### config.mk
export PLATFORM = asap7
export DESIGN_NAME = seq_mul_csa_flat
export DESIGN_NICKNAME = d
export VERILOG_FILES = /design/src/rtl/seq_mul_pkg.sv /design/src/rtl/seq_mul_csa_if.sv /design/src/rtl/seq_mul_csa_adder.sv /design/src/rtl/seq_mul_ppgen.sv /design/src/rtl/seq_mul_csa.sv /design/src/flat_wrapper.sv
export SDC_FILE = /design/constraint.sdc
export NUM_CORES = 1
export LEC_CHECK = 0
export BUFFER_PORTS_ARGS = -buffer_cell BUFx2_ASAP7_75t_R
export CAP_MARGIN = 25
export CORE_MARGIN = 1
export CORE_UTILIZATION = 55
export CORNER = BC
export DETAILED_ROUTE_END_ITERATION = 12
export PLACE_DENSITY = 0.76
export SYNTH_ARGS = -nofsm -noshare
export SYNTH_HDL_FRONTEND = slang
export SYNTH_SLANG_ARGS = --single-unit
### constraint.sdc
# times in ps, capacitances in fF
create_clock -name clk -period 411 [get_ports clk]
set_clock_uncertainty 15 [all_clocks]
set_input_delay 61.65 -clock clk [delete_from_list [all_inputs] [get_ports clk]]
set_output_delay 61.65 -clock clk [all_outputs]
set_load 1 [all_outputs]
### src/rtl/seq_mul_pkg.sv
// Shared types and constants for the iterative RV32M multiplier (seq_mul_csa).
package seq_mul_pkg;

    localparam int MUL_EXT_W = 34;
    localparam int MUL_ACC_W = 36;
    localparam int MUL_ITERS = 17;

    typedef enum logic [1:0] {
        MUL    = 2'b00,
        MULH   = 2'b01,
        MULHSU = 2'b10,
        MULHU  = 2'b11
    } mul_op_e;

    typedef enum logic [1:0] {
        IDLE = 2'b00,
        BUSY = 2'b01,
        DONE = 2'b10
    } mul_state_e;

    // Widen a 32-bit operand to the 34-bit internal width, signed or unsigned.
    function automatic logic [MUL_EXT_W-1:0] ext_operand(input logic [31:0] v, input logic sgn);
        return {{(MUL_EXT_W-32){sgn & v[31]}}, v};
    endfunction

endpackage

### src/rtl/seq_mul_csa_if.sv
// Handshake and operand bundle between issue/bypass logic, the multiplier and writeback.
interface seq_mul_csa_if #(
    parameter int XLEN = 32
);
    logic            flush_i;
    logic            in_valid_i;
    logic            in_ready_o;
    logic [1:0]      op_i;
    logic [XLEN-1:0] rs1_i;
    logic [XLEN-1:0] rs2_i;
    logic            out_valid_o;
    logic            out_ready_i;
    logic [XLEN-1:0] result_o;
    logic            busy_o;

    modport master (
        output flush_i, in_valid_i, op_i, rs1_i, rs2_i, out_ready_i,
        input  in_ready_o, out_valid_o, result_o, busy_o
    );

    modport slave (
        input  flush_i, in_valid_i, op_i, rs1_i, rs2_i, out_ready_i,
        output in_ready_o, out_valid_o, result_o, busy_o
    );
endinterface

### src/rtl/seq_mul_csa_adder.sv
// Generic 3:2 carry-save compressor; carry_o is already aligned one bit to the left.
module seq_mul_csa_adder #(
    parameter int W = 36
) (
    input  logic [W-1:0] a_i,
    input  logic [W-1:0] b_i,
    input  logic [W-1:0] c_i,
    output logic [W-1:0] sum_o,
    output logic [W-1:0] carry_o
);

    always_comb begin
        sum_o      = a_i ^ b_i ^ c_i;
        carry_o    = '0;
        for (int i = 1; i < W; i++) begin
            carry_o[i] = (a_i[i-1] & b_i[i-1]) | (a_i[i-1] & c_i[i-1]) | (b_i[i-1] & c_i[i-1]);
        end
    end

endmodule

### src/rtl/seq_mul_ppgen.sv
// Partial-product pair for one radix-2x2 step; bit 33 of the multiplier carries negative weight.
module seq_mul_ppgen
    import seq_mul_pkg::*;
(
    input  logic [1:0]           bits_i,
    input  logic [MUL_EXT_W-1:0] mcand_i,
    input  logic [MUL_EXT_W-1:0] neg_mcand_i,
    input  logic                 last_i,
    output logic [MUL_ACC_W-1:0] pp0_o,
    output logic [MUL_ACC_W-1:0] pp1_o
);

    logic [MUL_EXT_W-1:0] pp1_src;

    always_comb begin
        pp1_src = last_i ? neg_mcand_i : mcand_i;
        pp0_o   = bits_i[0] ? {{(MUL_ACC_W-MUL_EXT_W){mcand_i[MUL_EXT_W-1]}}, mcand_i} : '0;
        pp1_o   = bits_i[1] ? {pp1_src[MUL_EXT_W-1], pp1_src, 1'b0} : '0;
    end

endmodule

### src/rtl/seq_mul_csa.sv
// Iterative RV32M multiplier (MUL/MULH/MULHSU/MULHU), 2 multiplier bits per cycle.
// Optional SEQ_MUL_ZERO_BYPASS_EN: a zero operand at accept skips straight to DONE with result 0.
//
// state | meaning
// IDLE  | ready to accept operands
// BUSY  | 17 carry-save iterations in progress
// DONE  | first cycle formats result; then holds out_valid_o until out_ready_i
module seq_mul_csa
    import seq_mul_pkg::*;
#(
    parameter int XLEN           = 32,
    parameter int BITS_PER_CYCLE = 2
) (
    input  logic           clk,
    input  logic           rst_n,
    seq_mul_csa_if.slave   bus
);

    if (BITS_PER_CYCLE != 2) begin : g_bpc_check
        $error("seq_mul_csa supports only BITS_PER_CYCLE == 2");
    end

    mul_state_e           state_q, state_d;
    mul_op_e              op_q, op_d;
    logic [MUL_EXT_W-1:0] mcand_q, mcand_d;
    logic [MUL_EXT_W-1:0] neg_mcand_q, neg_mcand_d;
    logic [MUL_EXT_W-1:0] mplr_q, mplr_d;
    logic [MUL_ACC_W-1:0] acc_q, acc_d;
    logic [MUL_EXT_W-1:0] low_q, low_d;
    logic [4:0]           iter_q, iter_d;
    logic [XLEN-1:0]      result_q, result_d;
    logic                 out_valid_q, out_valid_d;
    logic                 in_ready_q, in_ready_d;
    logic                 busy_q, busy_d;

    logic [MUL_ACC_W-1:0] pp0, pp1, csa_sum, csa_carry, acc_sum;
    logic [MUL_EXT_W-1:0] mcand_ext, mplr_ext;
    logic [XLEN-1:0]      prod_lo, prod_hi;
    logic                 last_iter;
    logic                 unused_acc_hi;

    assign last_iter = (iter_q == 5'(MUL_ITERS - 1));

    seq_mul_ppgen u_ppgen (
        .bits_i      (mplr_q[1:0]),
        .mcand_i     (mcand_q),
        .neg_mcand_i (neg_mcand_q),
        .last_i      (last_iter),
        .pp0_o       (pp0),
        .pp1_o       (pp1)
    );

    seq_mul_csa_adder #(.W(MUL_ACC_W)) u_csa (
        .a_i     (acc_q),
        .b_i     (pp0),
        .c_i     (pp1),
        .sum_o   (csa_sum),
        .carry_o (csa_carry)
    );

    assign acc_sum = csa_sum + csa_carry;

    // After 17 steps low_q holds product[33:0] and acc_q holds product >> 34.
    assign prod_lo       = low_q[XLEN-1:0];
    assign prod_hi       = {acc_q[XLEN-3:0], low_q[MUL_EXT_W-1:MUL_EXT_W-2]};
    assign unused_acc_hi = ^acc_q[MUL_ACC_W-1:XLEN-2];

    assign mcand_ext = ext_operand(bus.rs1_i,
                                   (bus.op_i == MULH) || (bus.op_i == MULHSU));
    assign mplr_ext  = ext_operand(bus.rs2_i, bus.op_i == MULH);

    always_comb begin
        state_d     = state_q;
        op_d        = op_q;
        mcand_d     = mcand_q;
        neg_mcand_d = neg_mcand_q;
        mplr_d      = mplr_q;
        acc_d       = acc_q;
        low_d       = low_q;
        iter_d      = iter_q;
        result_d    = result_q;
        out_valid_d = out_valid_q;

        case (state_q)
            IDLE: begin
                if (bus.in_valid_i) begin
                    op_d        = mul_op_e'(bus.op_i);
                    mcand_d     = mcand_ext;
                    neg_mcand_d = '0 - mcand_ext;
                    mplr_d      = mplr_ext;
                    acc_d       = '0;
                    low_d       = '0;
                    iter_d      = '0;
                    state_d     = BUSY;
`ifdef SEQ_MUL_ZERO_BYPASS_EN
                    if ((bus.rs1_i == '0) || (bus.rs2_i == '0)) begin
                        state_d     = DONE;
                        result_d    = '0;
                        out_valid_d = 1'b1;
                    end
`endif
                end
            end
            BUSY: begin
                acc_d  = {{2{acc_sum[MUL_ACC_W-1]}}, acc_sum[MUL_ACC_W-1:2]};
                low_d  = {acc_sum[1:0], low_q[MUL_EXT_W-1:2]};
                mplr_d = {2'b00, mplr_q[MUL_EXT_W-1:2]};
                iter_d = iter_q + 5'd1;
                if (last_iter) begin
                    state_d = DONE;
                end
            end
            DONE: begin
                if (!out_valid_q) begin
                    result_d    = (op_q == MUL) ? prod_lo : prod_hi;
                    out_valid_d = 1'b1;
                end else if (bus.out_ready_i) begin
                    state_d     = IDLE;
                    out_valid_d = 1'b0;
                    result_d    = '0;
                end
            end
            default: state_d = IDLE;
        endcase

        if (bus.flush_i) begin
            state_d     = IDLE;
            out_valid_d = 1'b0;
            result_d    = '0;
        end

        in_ready_d = (state_d == IDLE);
        busy_d     = (state_d != IDLE);
    end

    always_ff @(posedge clk or negedge rst_n) begin
        if (!rst_n) begin
            state_q     <= IDLE;
            op_q        <= MUL;
            mcand_q     <= '0;
            neg_mcand_q <= '0;
            mplr_q      <= '0;
            acc_q       <= '0;
            low_q       <= '0;
            iter_q      <= '0;
            result_q    <= '0;
            out_valid_q <= 1'b0;
            in_ready_q  <= 1'b1;
            busy_q      <= 1'b0;
        end else begin
            state_q     <= state_d;
            op_q        <= op_d;
            mcand_q     <= mcand_d;
            neg_mcand_q <= neg_mcand_d;
            mplr_q      <= mplr_d;
            acc_q       <= acc_d;
            low_q       <= low_d;
            iter_q      <= iter_d;
            result_q    <= result_d;
            out_valid_q <= out_valid_d;
            in_ready_q  <= in_ready_d;
            busy_q      <= busy_d;
        end
    end

    assign bus.in_ready_o  = in_ready_q;
    assign bus.out_valid_o = out_valid_q;
    assign bus.result_o    = result_q;
    assign bus.busy_o      = busy_q;

endmodule
### src/flat_wrapper.sv
// flat-port wrapper written by rule: the top's interface ports become plain ports
module seq_mul_csa_flat import seq_mul_pkg::*;
#(
    parameter int XLEN           = 32,
    parameter int BITS_PER_CYCLE = 2
)
  (clk, rst_n, bus_flush_i, bus_in_valid_i, bus_op_i, bus_rs1_i, bus_rs2_i, bus_out_ready_i, bus_in_ready_o, bus_out_valid_o, bus_result_o, bus_busy_o);
  seq_mul_csa_if #(.XLEN(XLEN)) bus_i ();
  input  logic clk;
  input  logic rst_n;
  input wire logic [$bits(bus_i.flush_i)-1:0] bus_flush_i;
  input wire logic [$bits(bus_i.in_valid_i)-1:0] bus_in_valid_i;
  input wire logic [$bits(bus_i.op_i)-1:0] bus_op_i;
  input wire logic [$bits(bus_i.rs1_i)-1:0] bus_rs1_i;
  input wire logic [$bits(bus_i.rs2_i)-1:0] bus_rs2_i;
  input wire logic [$bits(bus_i.out_ready_i)-1:0] bus_out_ready_i;
  output wire logic [$bits(bus_i.in_ready_o)-1:0] bus_in_ready_o;
  output wire logic [$bits(bus_i.out_valid_o)-1:0] bus_out_valid_o;
  output wire logic [$bits(bus_i.result_o)-1:0] bus_result_o;
  output wire logic [$bits(bus_i.busy_o)-1:0] bus_busy_o;
  assign bus_i.flush_i = bus_flush_i;
  assign bus_i.in_valid_i = bus_in_valid_i;
  assign bus_i.op_i = bus_op_i;
  assign bus_i.rs1_i = bus_rs1_i;
  assign bus_i.rs2_i = bus_rs2_i;
  assign bus_i.out_ready_i = bus_out_ready_i;
  assign bus_in_ready_o = bus_i.in_ready_o;
  assign bus_out_valid_o = bus_i.out_valid_o;
  assign bus_result_o = bus_i.result_o;
  assign bus_busy_o = bus_i.busy_o;
  seq_mul_csa #(.XLEN(XLEN), .BITS_PER_CYCLE(BITS_PER_CYCLE)) u_core (.clk(clk), .rst_n(rst_n), .bus(bus_i));
endmodule
==> Word-level counts from Yosys, hierarchy flattened <==
Index checks and enable logic that the tools add are counted.
W data, S select, Z words.
{ "word_totals": {"elab_cells": 237, "regBits": 215, "output_inout_bits": 35, "input_bits": 71} }
{ "classes": {"eq_ne": 7, "n_reduce_logical": 10, "n_mux": 26, "n_bitwise": 179, "addsub": 3} }
{ "op_table": {"columns": ["operator", "count"], "rows": [
  ["$mux W32", 5],
  ["$pmux W34 S2", 2],
  ["$mux W36", 3],
  ["$and A1 B1 Y1", 107],
  ["$mux W34", 3],
  ["$pmux W36 S2", 1],
  ["$xor A36 B36 Y36", 2],
  ["$or A1 B1 Y1", 70],
  ["$add A36 B36 Y36", 1],
  ["$sub A1 B33 Y34 const A", 1],
  ["$mux W2", 5],
  ["$pmux W5 S2", 1],
  ["$logic_not A2 Y1", 3],
  ["$pmux W2 S3", 1],
  ["$reduce_and A2 Y1", 3],
  ["$reduce_bool A2 Y1", 3],
  ["$add A5 B1 Y5 const B", 1],
  ["$eq A5 B5 Y1 const B", 1],
  ["$mux W5", 1],
  ["$eq A2 B1 Y1 const B", 2],
  ["$eq A2 B2 Y1 const B", 2],
  ["$mux W1", 4],
  ["$ne A3 B3 Y1 const B", 1],
  ["$ne A2 B2 Y1 const B", 1],
  ["$logic_or A1 B1 Y1", 1]
]} }

==> Longest topological paths before layout <==
Gate-level depths: netlist (run 1).
{ "logic_depth": {"ltp_word": 8, "ltp_mapped": 16, "ltp_nobuf": 14} }

==> By module <==
From an unflattened synthesis (run 1), not the netlist that was laid out.
{ "unflattened": {"cells_unflattened": 1491, "area_unflattened_um2": 205.068} }
{ "modules_own_cells": {"columns": ["module", "cells_each", "area_per_inst_um2", "n_inst", "seq_area_each_um2"], "rows": [
  ["seq_mul_csa", 1228, 178.970, 1, 79.607],
  ["seq_mul_ppgen", 154, 15.426, 1, 0.000],
  ["seq_mul_csa_adder", 109, 10.673, 1, 0.000]
]} }

==> Worst setup path after synthesis (run 1) <==
Ideal clock, no wire load.
{ "synth_path": {"path_type": "reg2reg", "start": "reg u_core.iter_q[0]", "end": "reg u_core.acc_q[30]", "n_path_buf": 2, "path_slack_ps": -61.1, "t_arrival_ps": 442.2, "path_stages_with_launch": 16, "cell_sequence": "DFFASRHQNx1 BUFx2 AND4x1 NAND2x1 BUFx2 NAND2x1 OA211x2 FAx1 XNOR2x2 OR4x1 OA211x2 AO211x2 AOI211x1 AOI211x1 XNOR2x2 AO32x1"} }
{ "synth_via": {"elab_chain_len": 8} }
{ "synth_rtl": {"columns": ["element", "line", "text"], "rows": [
  ["start, declared", "seq_mul_csa.sv:30", "logic [4:0] iter_q, iter_d;"],
  ["start signal, assigned", "seq_mul_csa.sv:158", "iter_q <= iter_d;"],
  ["$eq A5 B5 Y1 *", "seq_mul_csa.sv:42", "assign last_iter = (iter_q == 5'(MUL_ITERS - 1));"],
  ["$mux W34 *", "seq_mul_ppgen.sv:16", "pp1_src = last_i ? neg_mcand_i : mcand_i;"],
  ["$mux W36 *", "seq_mul_ppgen.sv:18", "pp1_o = bits_i[1] ? {pp1_src[MUL_EXT_W-1], pp1_src, 1'b0} : '0;"],
  ["$and A1 B1 Y1", "seq_mul_csa_adder.sv:16", "carry_o[i] = (a_i[i-1] & b_i[i-1]) | (a_i[i-1] & c_i[i-1]) | (b_i[i-1] & c_i[i-1]);"],
  ["$or A1 B1 Y1 (2 in a row)", "seq_mul_csa_adder.sv:16", null],
  ["$add A36 B36 Y36 *", "seq_mul_csa.sv:61", "assign acc_sum = csa_sum + csa_carry;"],
  ["$pmux W36 S2 *", "seq_mul_csa.sv:84", "case (state_q)"],
  ["end signal, assigned", "seq_mul_csa.sv:143", "acc_q <= '0;"],
  ["end signal, assigned", "seq_mul_csa.sv:156", "acc_q <= acc_d;"],
  ["end, declared", "seq_mul_csa.sv:28", "logic [MUL_ACC_W-1:0] acc_q, acc_d;"]
]} }
Mark *: on every way between the ends. The rest lies on a longest branch, timed or not.
A chain may end at the register's enable or synchronous reset.

==> Final worst setup path (run 1) <==
{ "layout_path": {"start": "reg u_core.iter_q[3]", "end": "reg u_core.acc_q[21]"} }
The elaborated chain is that of the path after synthesis.

==> results by group, run 1 <==
Pwr
  – PwrDens: 15600 mW/mm^2
  – LEAKAGE: 0.127 uW
  – Sw Share: approximately 38%
  – Comb power frac: 59.5%
  – P_int: roughly 2300 uW
  – Peak supply drop: between 4000 and 5000 uV
  – Psw: between 1000 and 1500 uW
  – Total chip power: about 3700 uW
  – Reg power frac: around 23%
  – Clk pwr share: around 17%

Timing
  – Slew headroom: between 30 and 40%
  – Least-Margin Pin Slew: about 210 ps
  – Final worst slack: -12.9 ps
  – Minimum clock period after layout: roughly 420 ps
  – Final setup violation count: 21
  – Max Fclk: around 2400 MHz
  – Final hold vios: 0
  – Pins over their slew limit: 0
  – RSZ-0062 raised after global routing: true
  – Fin crit share: 103%

CTS
  – CTS tree: done
  – Clock transition at path regs: 12 ps
  – H-tree depth: 1
  – Worst skew pair latency: between 70 and 80 ps
  – CTS Buffer Depth: 3
  – CTS root buf: BUFx4
  – Clock sink total: between 200 and 250
  – Cts bufs inserted: 25

Final layout
  – Nets: 1908
  – Ant diodes: 0
  – Synth-to-Final Area Change: 20.4%
  – Design Area, Final: approximately 240 sq um
  – Share of cells above drive strength 1: between 30% and 40%

Synth
  – Area leader, netlist: DFFASRHQNx1
  – Top cells by area, synth: DFFASRHQNx1 (41%), OAI22x1 (5.2%), AO21x1 (5.0%)
  – YS warnings: 1
  – Largest family of logic cells by synthesized area: compound AO/OA/AOI/OAI gates
  – Post-synthesis simple-gate area fraction: approximately 16%
  – Mapped Cells: roughly 1300
  – Share of the synthesized area in the top cell type: 40.7%
  – Adder-Cell Fraction of Synth Area: 5.49%
  – Post-synthesis compound-gate area fraction: 24.9%
  – XOR/XNOR share of the synthesized area: between 6 and 7%
  – Post-Syn Area: a little under 200 sq um
  – Seq/Total Area, Yosys: 40.7%
  – Synth Register Bits: 210
  – Synth unique cells: 36
  – Synth Area per Inst: between 0.1 and 0.15 sq um

Routing
  – WL/cell: roughly 2 um
  – Starting DRC count in detailed routing: approximately 450
  – Remaining DRCs: 0
  – M2 WL: approximately 1.4 mm
  – DR WL M3: ~2.0 mm
  – Initial DRT Pass Iterations: 4
  – Routed WL: approximately 4.0 mm
  – Remaining antenna violation count after routing: 0
  – Total number of vias: approximately 14000
  – Vias per cell: ~7.3
  – M4 routed WL: ~490 um

Global route
  – First-pass GRT wire length: between 6 and 7 mm
  – Total global routing overflow: 0
  – Vias in the first global route: 12800
  – Tot GR Track Use: 11.1%
  – Largest net degree at the start of global routing: 78

Setup path
  – WP data required: 453 ps
  – Crit Path Category: reg -> reg
  – Largest stage delay, worst path: ~62 ps
  – Critical path startpoint category: flip-flop
  – Buf/Inv on CP: 1
  – CP Max Fanout: 7
  – Crit end category: flip-flop
  – Top cell by count, worst path: FAx1
  – Cell count along the critical path: 14
  – Cell family with most CP delay: adder cells
  – CP max stage cell: FAx1
  – Critical path data arrival time: between 400 and 500 ps
  – R2R depth: 14
  – R2R Path Start: u_core.iter_q[3]$_DFFE_PN0P_
  – Reg-to-reg endpoint: u_core.acc_q[21]$_DFFE_PN0P_
  – Critical path cell sequence: AND4x2 -> NAND2x2 -> AOI211x1 -> FAx1 -> INVx1 -> FAx1 -> MAJx2 -> OA221x2 -> OR5x1 -> AND2x2 -> OA211x2 -> OA21x2 -> XNOR2x2 -> AO32x1
  – Reg2Reg Setup Slack: -13 ps

Floorplan
  – Die span in y: roughly 21 um
  – Row Count: approximately 70
  – Die Width: roughly 21 um
  – # IOs: 106
  – Initial core utilization: around 56%
  – Die area: 435 sq um
  – Core footprint: between 300 and 400 sq um

Placement
  – DPL Wire Length: 3.00 mm
  – Area of placed instances: 222 sq um
  – IO buf count: about 110
  – Gpl congestion: approximately 0.58

Run status
  – Status: complete, but fails checks
  – Failing checks: setup timing

Run
  – MaxCap Viol Count: 0

Hold path
  – Path type of the worst min-delay path: in -> async
## power by group through the flow
| stage | Combinational (uW) | Clock (uW) | Sequential (uW) |
|---|---|---|---|
| floorplan | 1620 | 0 | 844 |
| global route | 2270 | 664 | 859 |
| global placement | 2050 | 0 | 862 |
| detailed placement | 2070 | 0 | 864 |
| finish | 2190 | 635 | 854 |
| CTS | 2140 | 637 | 852 |
## synth_stat cells
cell and n:
DFFASRHQNx1 210, INVx1 118, AO21x1 112, NAND2x1 98, NOR2x1 98, BUFx2 85, OAI22x1 70, OA211x2 64
AND3x1 55, XOR2x2 51, OA21x2 42, OR2x2 38, AOI21x1 34, FAx1 34, AO32x1 31, XNOR2x2 31
OAI21x1 30, MAJx2 29, AND2x2 19, OR3x1 17, OA31x2 10, OR4x1 10, AND4x1 7, AO221x1 6
AOI211x1 6, OR5x1 5, OR3x4 4, AO211x2 3, OA22x2 3, AO22x1 2, OA221x2 2, OR2x4 2
OR4x2 2, OR3x2 1, OR5x2 1, TIEHIx1 1
## through the flow
| step | utilization, % | setup slack [ps] | hold WS, ps | TNS, ps | std cells |
|---|---|---|---|---|---|
| 2_1_floorplan | - | -36.2 | 20.9 | -505 | 1540 |
| 3_3_place_gp | 63.4 | -18.4 | 23.0 | -185 | 1819 |
| 3_5_place_dp | 63.4 | -26.0 | 23.2 | -350 | 1819 |
| 4_1_cts | 66.5 | -13.0 | 0.0640 | -134 | 1922 |
| 5_1_grt | 67.3 | -23.8 | 0.0259 | -409 | 1954 |
| 6_report | 67.3 | -12.9 | 2.26 | -191 | 1954 |
## what timing repair did
item | 4_1_cts | 5_1_grt
hold buffers | 43 | 18
setup buffers | 20 | 13
cloned | 1 | 1
endpoints found under the setup margin | 25 | 23
endpoints found under the hold margin | 50 | 18
gates resized for setup | 5 | 2
pin swaps | 24 | 15
## final cells by class
type | instances | area [sq um]
fill | 1839 | 114
multi-input combinational | 917 | 105
sequential | 210 | 79.6
timing repair buffer | 321 | 26.4
tie | 210 | 9.19
clock buffer | 38 | 5.88
inverter | 118 | 5.18
tap | 138 | 4.02
clock inverter | 2 | 0.175
## sequential cells by signal, indices dropped and copies added (netlist names)
register,cells
u_core.bus.busy_o,1
u_core.state_q,2
u_core.bus.result_o,32
u_core.low_q,34
u_core.mplr_q,33
u_core.neg_mcand_q,33
u_core.op_q,2
u_core.bus.in_ready_o,1
u_core.bus.out_valid_o,1
u_core.mcand_q,32
u_core.iter_q,5
u_core.acc_q,34
## worst max path at each step
stage / start / endpoint
2_1_floorplan: u_core.iter_q[1]$_DFFE_PN0P_ / u_core.acc_q[26]$_DFFE_PN0P_
3_3_place_gp: u_core.iter_q[3]$_DFFE_PN0P_ / u_core.acc_q[26]$_DFFE_PN0P_
3_5_place_dp: u_core.iter_q[0]$_DFFE_PN0P_ / u_core.acc_q[30]$_DFFE_PN0P_
4_1_cts: u_core.iter_q[3]$_DFFE_PN0P_ / u_core.acc_q[28]$_DFFE_PN0P_
5_1_grt: u_core.iter_q[3]$_DFFE_PN0P_ / u_core.acc_q[21]$_DFFE_PN0P_
6_report: u_core.iter_q[3]$_DFFE_PN0P_ / u_core.acc_q[21]$_DFFE_PN0P_
## worst register-to-register path, delay by kind of cell, from the launching register on
family | cells | stage delay [ps]
buffers and inverters | 1 | 15
flip-flops | 1 | 44
AO/OA/AOI/OAI | 5 | 110
XOR/XNOR | 1 | 20
adder cells (fa/ha/maj) | 3 | 110
AND/OR/NAND/NOR | 4 | 95
## metal layers
layer | vias up | track usage, % | part of all wire, %
M1 | 5281 | - | -
M2 | 7969 | 28.2 | 36
M3 | 941 | 22.0 | 49
M4 | 99 | 2.32 | 12
M5 | 0 | 1.91 | 2.3
M6 | 0 | 0 | 0
M7 | - | 0 | 0
## cells by family (layout without fill, tap and decap cells)
family	after synthesis	count (layout)
buf+inv	203	479
flops	210	210
other cells	1	210
xor+xnor	82	82
compound gates	415	415
simple gates	357	357
fa+ha+maj	63	63
## cells in the final DEF (no fill, tap or decap), types with 31 or more instances in the layout
master / count
NOR2x1: 97
DFFASRHQNx1: 210
BUFx3: 139
OA21x2: 42
INVx1: 117
OR2x2: 38
NAND2x1: 94
XNOR2x2: 31
FAx1: 34
BUFx2: 173
TIEHIx1: 210
OAI22x1: 70
AO32x1: 31
AO21x1: 112
OA211x2: 64
AND3x1: 53
XOR2x2: 51
AOI21x1: 34
Note: power is estimated with default switching activity, not from simulation.
==> run 2: changes to the inputs <==
- SKIP_CTS_REPAIR_TIMING: unset -> 1
==> results by group, run 2 (synthesis gave the netlist of run 1 again) <==
CTS
  – Worst skew pair latency: 74 ps (about the same)
  – Cts bufs inserted: 25 (unchanged)
  – CTS tree: done (unchanged)
  – H-tree depth: 1 (unchanged)
  – Clock sink total: 210 (unchanged)
  – Clock transition at path regs: 12 ps (about the same)
  – CTS root buf: BUFx4 (unchanged)
  – CTS Buffer Depth: 3 (unchanged)

Placement
  – DP Worst Slack: -26.0 ps (unchanged)
  – Placed cells: 1819 (unchanged)
  – DPL Wire Length: 3.00 mm (unchanged)
  – Gpl congestion: 0.576 (unchanged)
  – IO buf count: 105 (unchanged)
  – Area of placed instances: 222 sq um (unchanged)

Timing
  – Minimum clock period after layout: 429 ps (was 424 ps)
  – Final setup violation count: 24 (was 21)
  – Max Fclk: 2330 MHz (was 2360 MHz)
  – Least-Margin Pin Slew: 207 ps (was 209 ps)
  – Fin crit share: 104% (was 103%)
  – Final worst slack: -17.6 ps (was -12.9 ps)
  – Final hold vios: 0 (unchanged)
  – Pins over their slew limit: 0 (unchanged)
  – RSZ-0062 raised after global routing: true (unchanged)
  – Hold WS: 2.45 ps (was 2.26 ps)
  – Slew headroom: 35.4% (was 34.6%)
  – Final TNS setup: -269 ps (was -191 ps)

Pwr
  – Comb power frac: 59.1% (was 59.5%)
  – Peak supply drop: 4860 uV (was 4850 uV)
  – P_int: 2260 uW (was 2290 uW)
  – PwrDens: 15500 mW/mm^2 (was 15600 mW/mm^2)
  – Reg power frac: 23.4% (was 23.2%)
  – Clk pwr share: 17.4% (was 17.3%)
  – Psw: 1380 uW (was 1390 uW)
  – LEAKAGE: 0.126 uW (was 0.127 uW)
  – Sw Share: 37.8% (about the same)

Setup path
  – Critical path startpoint category: flip-flop (unchanged)
  – CP Max Fanout: 6 (was 7)
  – Crit Path Category: reg -> reg (unchanged)
  – Reg2Reg Setup Slack: -18 ps (was -13 ps)
  – Largest stage delay, worst path: 71 ps (was 62 ps)
  – Critical path cell sequence: AND4x2 -> NAND2x2 -> BUFx6f -> NAND2x1 -> OA211x2 -> FAx1 -> XOR2x2 -> AND4x1 -> AO32x1 -> AO21x1 -> OA21x2 -> AO221x1 -> XOR2x2 -> AO32x1 (was AND4x2 -> NAND2x2 -> AOI211x1 -> FAx1 -> INVx1 -> FAx1 -> MAJx2 -> OA221x2 -> OR5x1 -> AND2x2 -> OA211x2 -> OA21x2 -> XNOR2x2 -> AO32x1)
  – Crit end category: flip-flop (unchanged)
  – Critical path data arrival time: 471 ps (was 466 ps)
  – WP data required: 453 ps (about the same)
  – Buf/Inv on CP: 1 (unchanged)
  – CP max stage cell: FAx1 (unchanged)
  – Cell family with most CP delay: compound AO/OA/AOI/OAI gates (was adder cells)

Global route
  – Total global routing overflow: 0 (unchanged)
  – First-pass GRT wire length: 6.32 mm (was 6.42 mm)
  – Tot GR Track Use: 10.9% (was 11.1%)
  – Vias in the first global route: 12500 (was 12800)
  – Largest net degree at the start of global routing: 78 (unchanged)

Hold path
  – Path type of the worst min-delay path: in -> async (unchanged)

Floorplan
  – Die area: 435 sq um (unchanged)
  – # IOs: 106 (unchanged)
  – Core footprint: 350 sq um (unchanged)
  – Initial core utilization: 55.9% (unchanged)
  – Die Width: 20.9 um (unchanged)
  – Row Count: 69 (unchanged)
  – Die span in y: 20.9 um (unchanged)

Final layout
  – Nets: 1898 (was 1908)
  – Top flop regs: u_core.acc_q x34, u_core.low_q x34 (unchanged)
  – Share of cells above drive strength 1: 36.5% (was 37.0%)
  – Synth-to-Final Area Change: 19.9% (was 20.4%)
  – Ant diodes: 0 (unchanged)
  – Most frequent cells in the layout: DFFASRHQNx1 (210), TIEHIx1 (210), BUFx2 (174), BUFx3 (128), INVx1 (118) (was DFFASRHQNx1 (210), TIEHIx1 (210), BUFx2 (173), BUFx3 (139), INVx1 (117))
  – Design Area, Final: 235 sq um (was 236 sq um)
  – Fin cells: 1944 (was 1954)

Routing
  – Routed WL: 3.98 mm (was 4.00 mm)
  – Vias per cell: 7.34 (was 7.31)
  – Initial DRT Pass Iterations: 4 (unchanged)
  – Remaining antenna violation count after routing: 0 (unchanged)
  – Starting DRC count in detailed routing: 418 (was 448)
  – WL/cell: 2.05 um (about the same)
  – Total number of vias: 14300 (about the same)
  – Remaining DRCs: 0 (unchanged)

Run status
  – Failing checks: setup timing (unchanged)
  – Status: complete, but fails checks (unchanged)

Run
  – MaxCap Viol Count: 0 (unchanged)
-- run 2: cell count changes in the layout (fill, tap and decap cells not counted) --
cell,change
INVx2,-1
BUFx2,+1
NAND2x2,-1
INVx1,+1
NAND2x1,+1
BUFx3,-11
-- run 2: worst register-to-register path, delay by kind of cell (launching register included) --
kind / cells / stage delay (ps)
buffers and inverters: 1 / 22
AND/OR/NAND/NOR: 4 / 66
adder cells (fa/ha/maj): 1 / 71
AO/OA/AOI/OAI: 6 / 133
flip-flops: 1 / 44
XOR/XNOR: 2 / 63
-- run 2: layout make-up --
| type | count | area (sq um) |
|---|---|---|
| Fill cell | 1846 | 115 |
| Multi-Input combinational cell | 917 | 105 |
| Sequential cell | 210 | 79.6 |
| Timing Repair Buffer | 311 | 25.6 |
| Tie cell | 210 | 9.19 |
| Clock buffer | 38 | 5.88 |
| Inverter | 118 | 5.16 |
| Tap cell | 138 | 4.02 |
| Clock inverter | 2 | 0.175 |
-- run 2: metal layers --
metal  GRT usage [%]  vias to the layer above  wire length [um]
M7                 0                        -                 0
M6                 0                        0                 0
M5              1.87                        0                91
M4              2.40                      100               485
M3              21.4                      911              1950
M2              28.1                     7997              1450
M1                 -                     5259                 -
-- run 2: power by group through the flow --
stage	clock network (uW)	registers [uW]	logic, uW
2_1_floorplan	0	844	1620
3_3_place_gp	0	862	2050
4_1_cts	637	852	2070
3_5_place_dp	0	864	2070
5_1_grt	664	859	2240
6_report	635	853	2150
-- run 2: worst paths after layout --
kind,startpoint,to,depth (start not counted)
worst max-delay path,u_core.iter_q[3]$_DFFE_PN0P_,u_core.acc_q[28]$_DFFE_PN0P_,14
min in group clk,bus_rs2_i[23],u_core.mplr_q[23]$_DFFE_PN0P_,4
max in group asynchronous,rst_n,u_core.bus.result_o[5]$_DFFE_PN0P_,3
worst min-delay path,rst_n,u_core.mcand_q[28]$_DFFE_PN0P_,2
worst max register to register,u_core.iter_q[3]$_DFFE_PN0P_,u_core.acc_q[28]$_DFFE_PN0P_,14
worst min register to register,u_core.mplr_q[20]$_DFFE_PN0P_,u_core.mplr_q[18]$_DFFE_PN0P_,1
-- run 2: per-stage QoR --
step                      total power, uW  util (%)
after floorplan                      2470         -
after global placement               2910      63.4
after detailed placement             2930      63.4
after CTS                            3560      65.1
after global routing                 3760      67.0
final                                3640      67.0
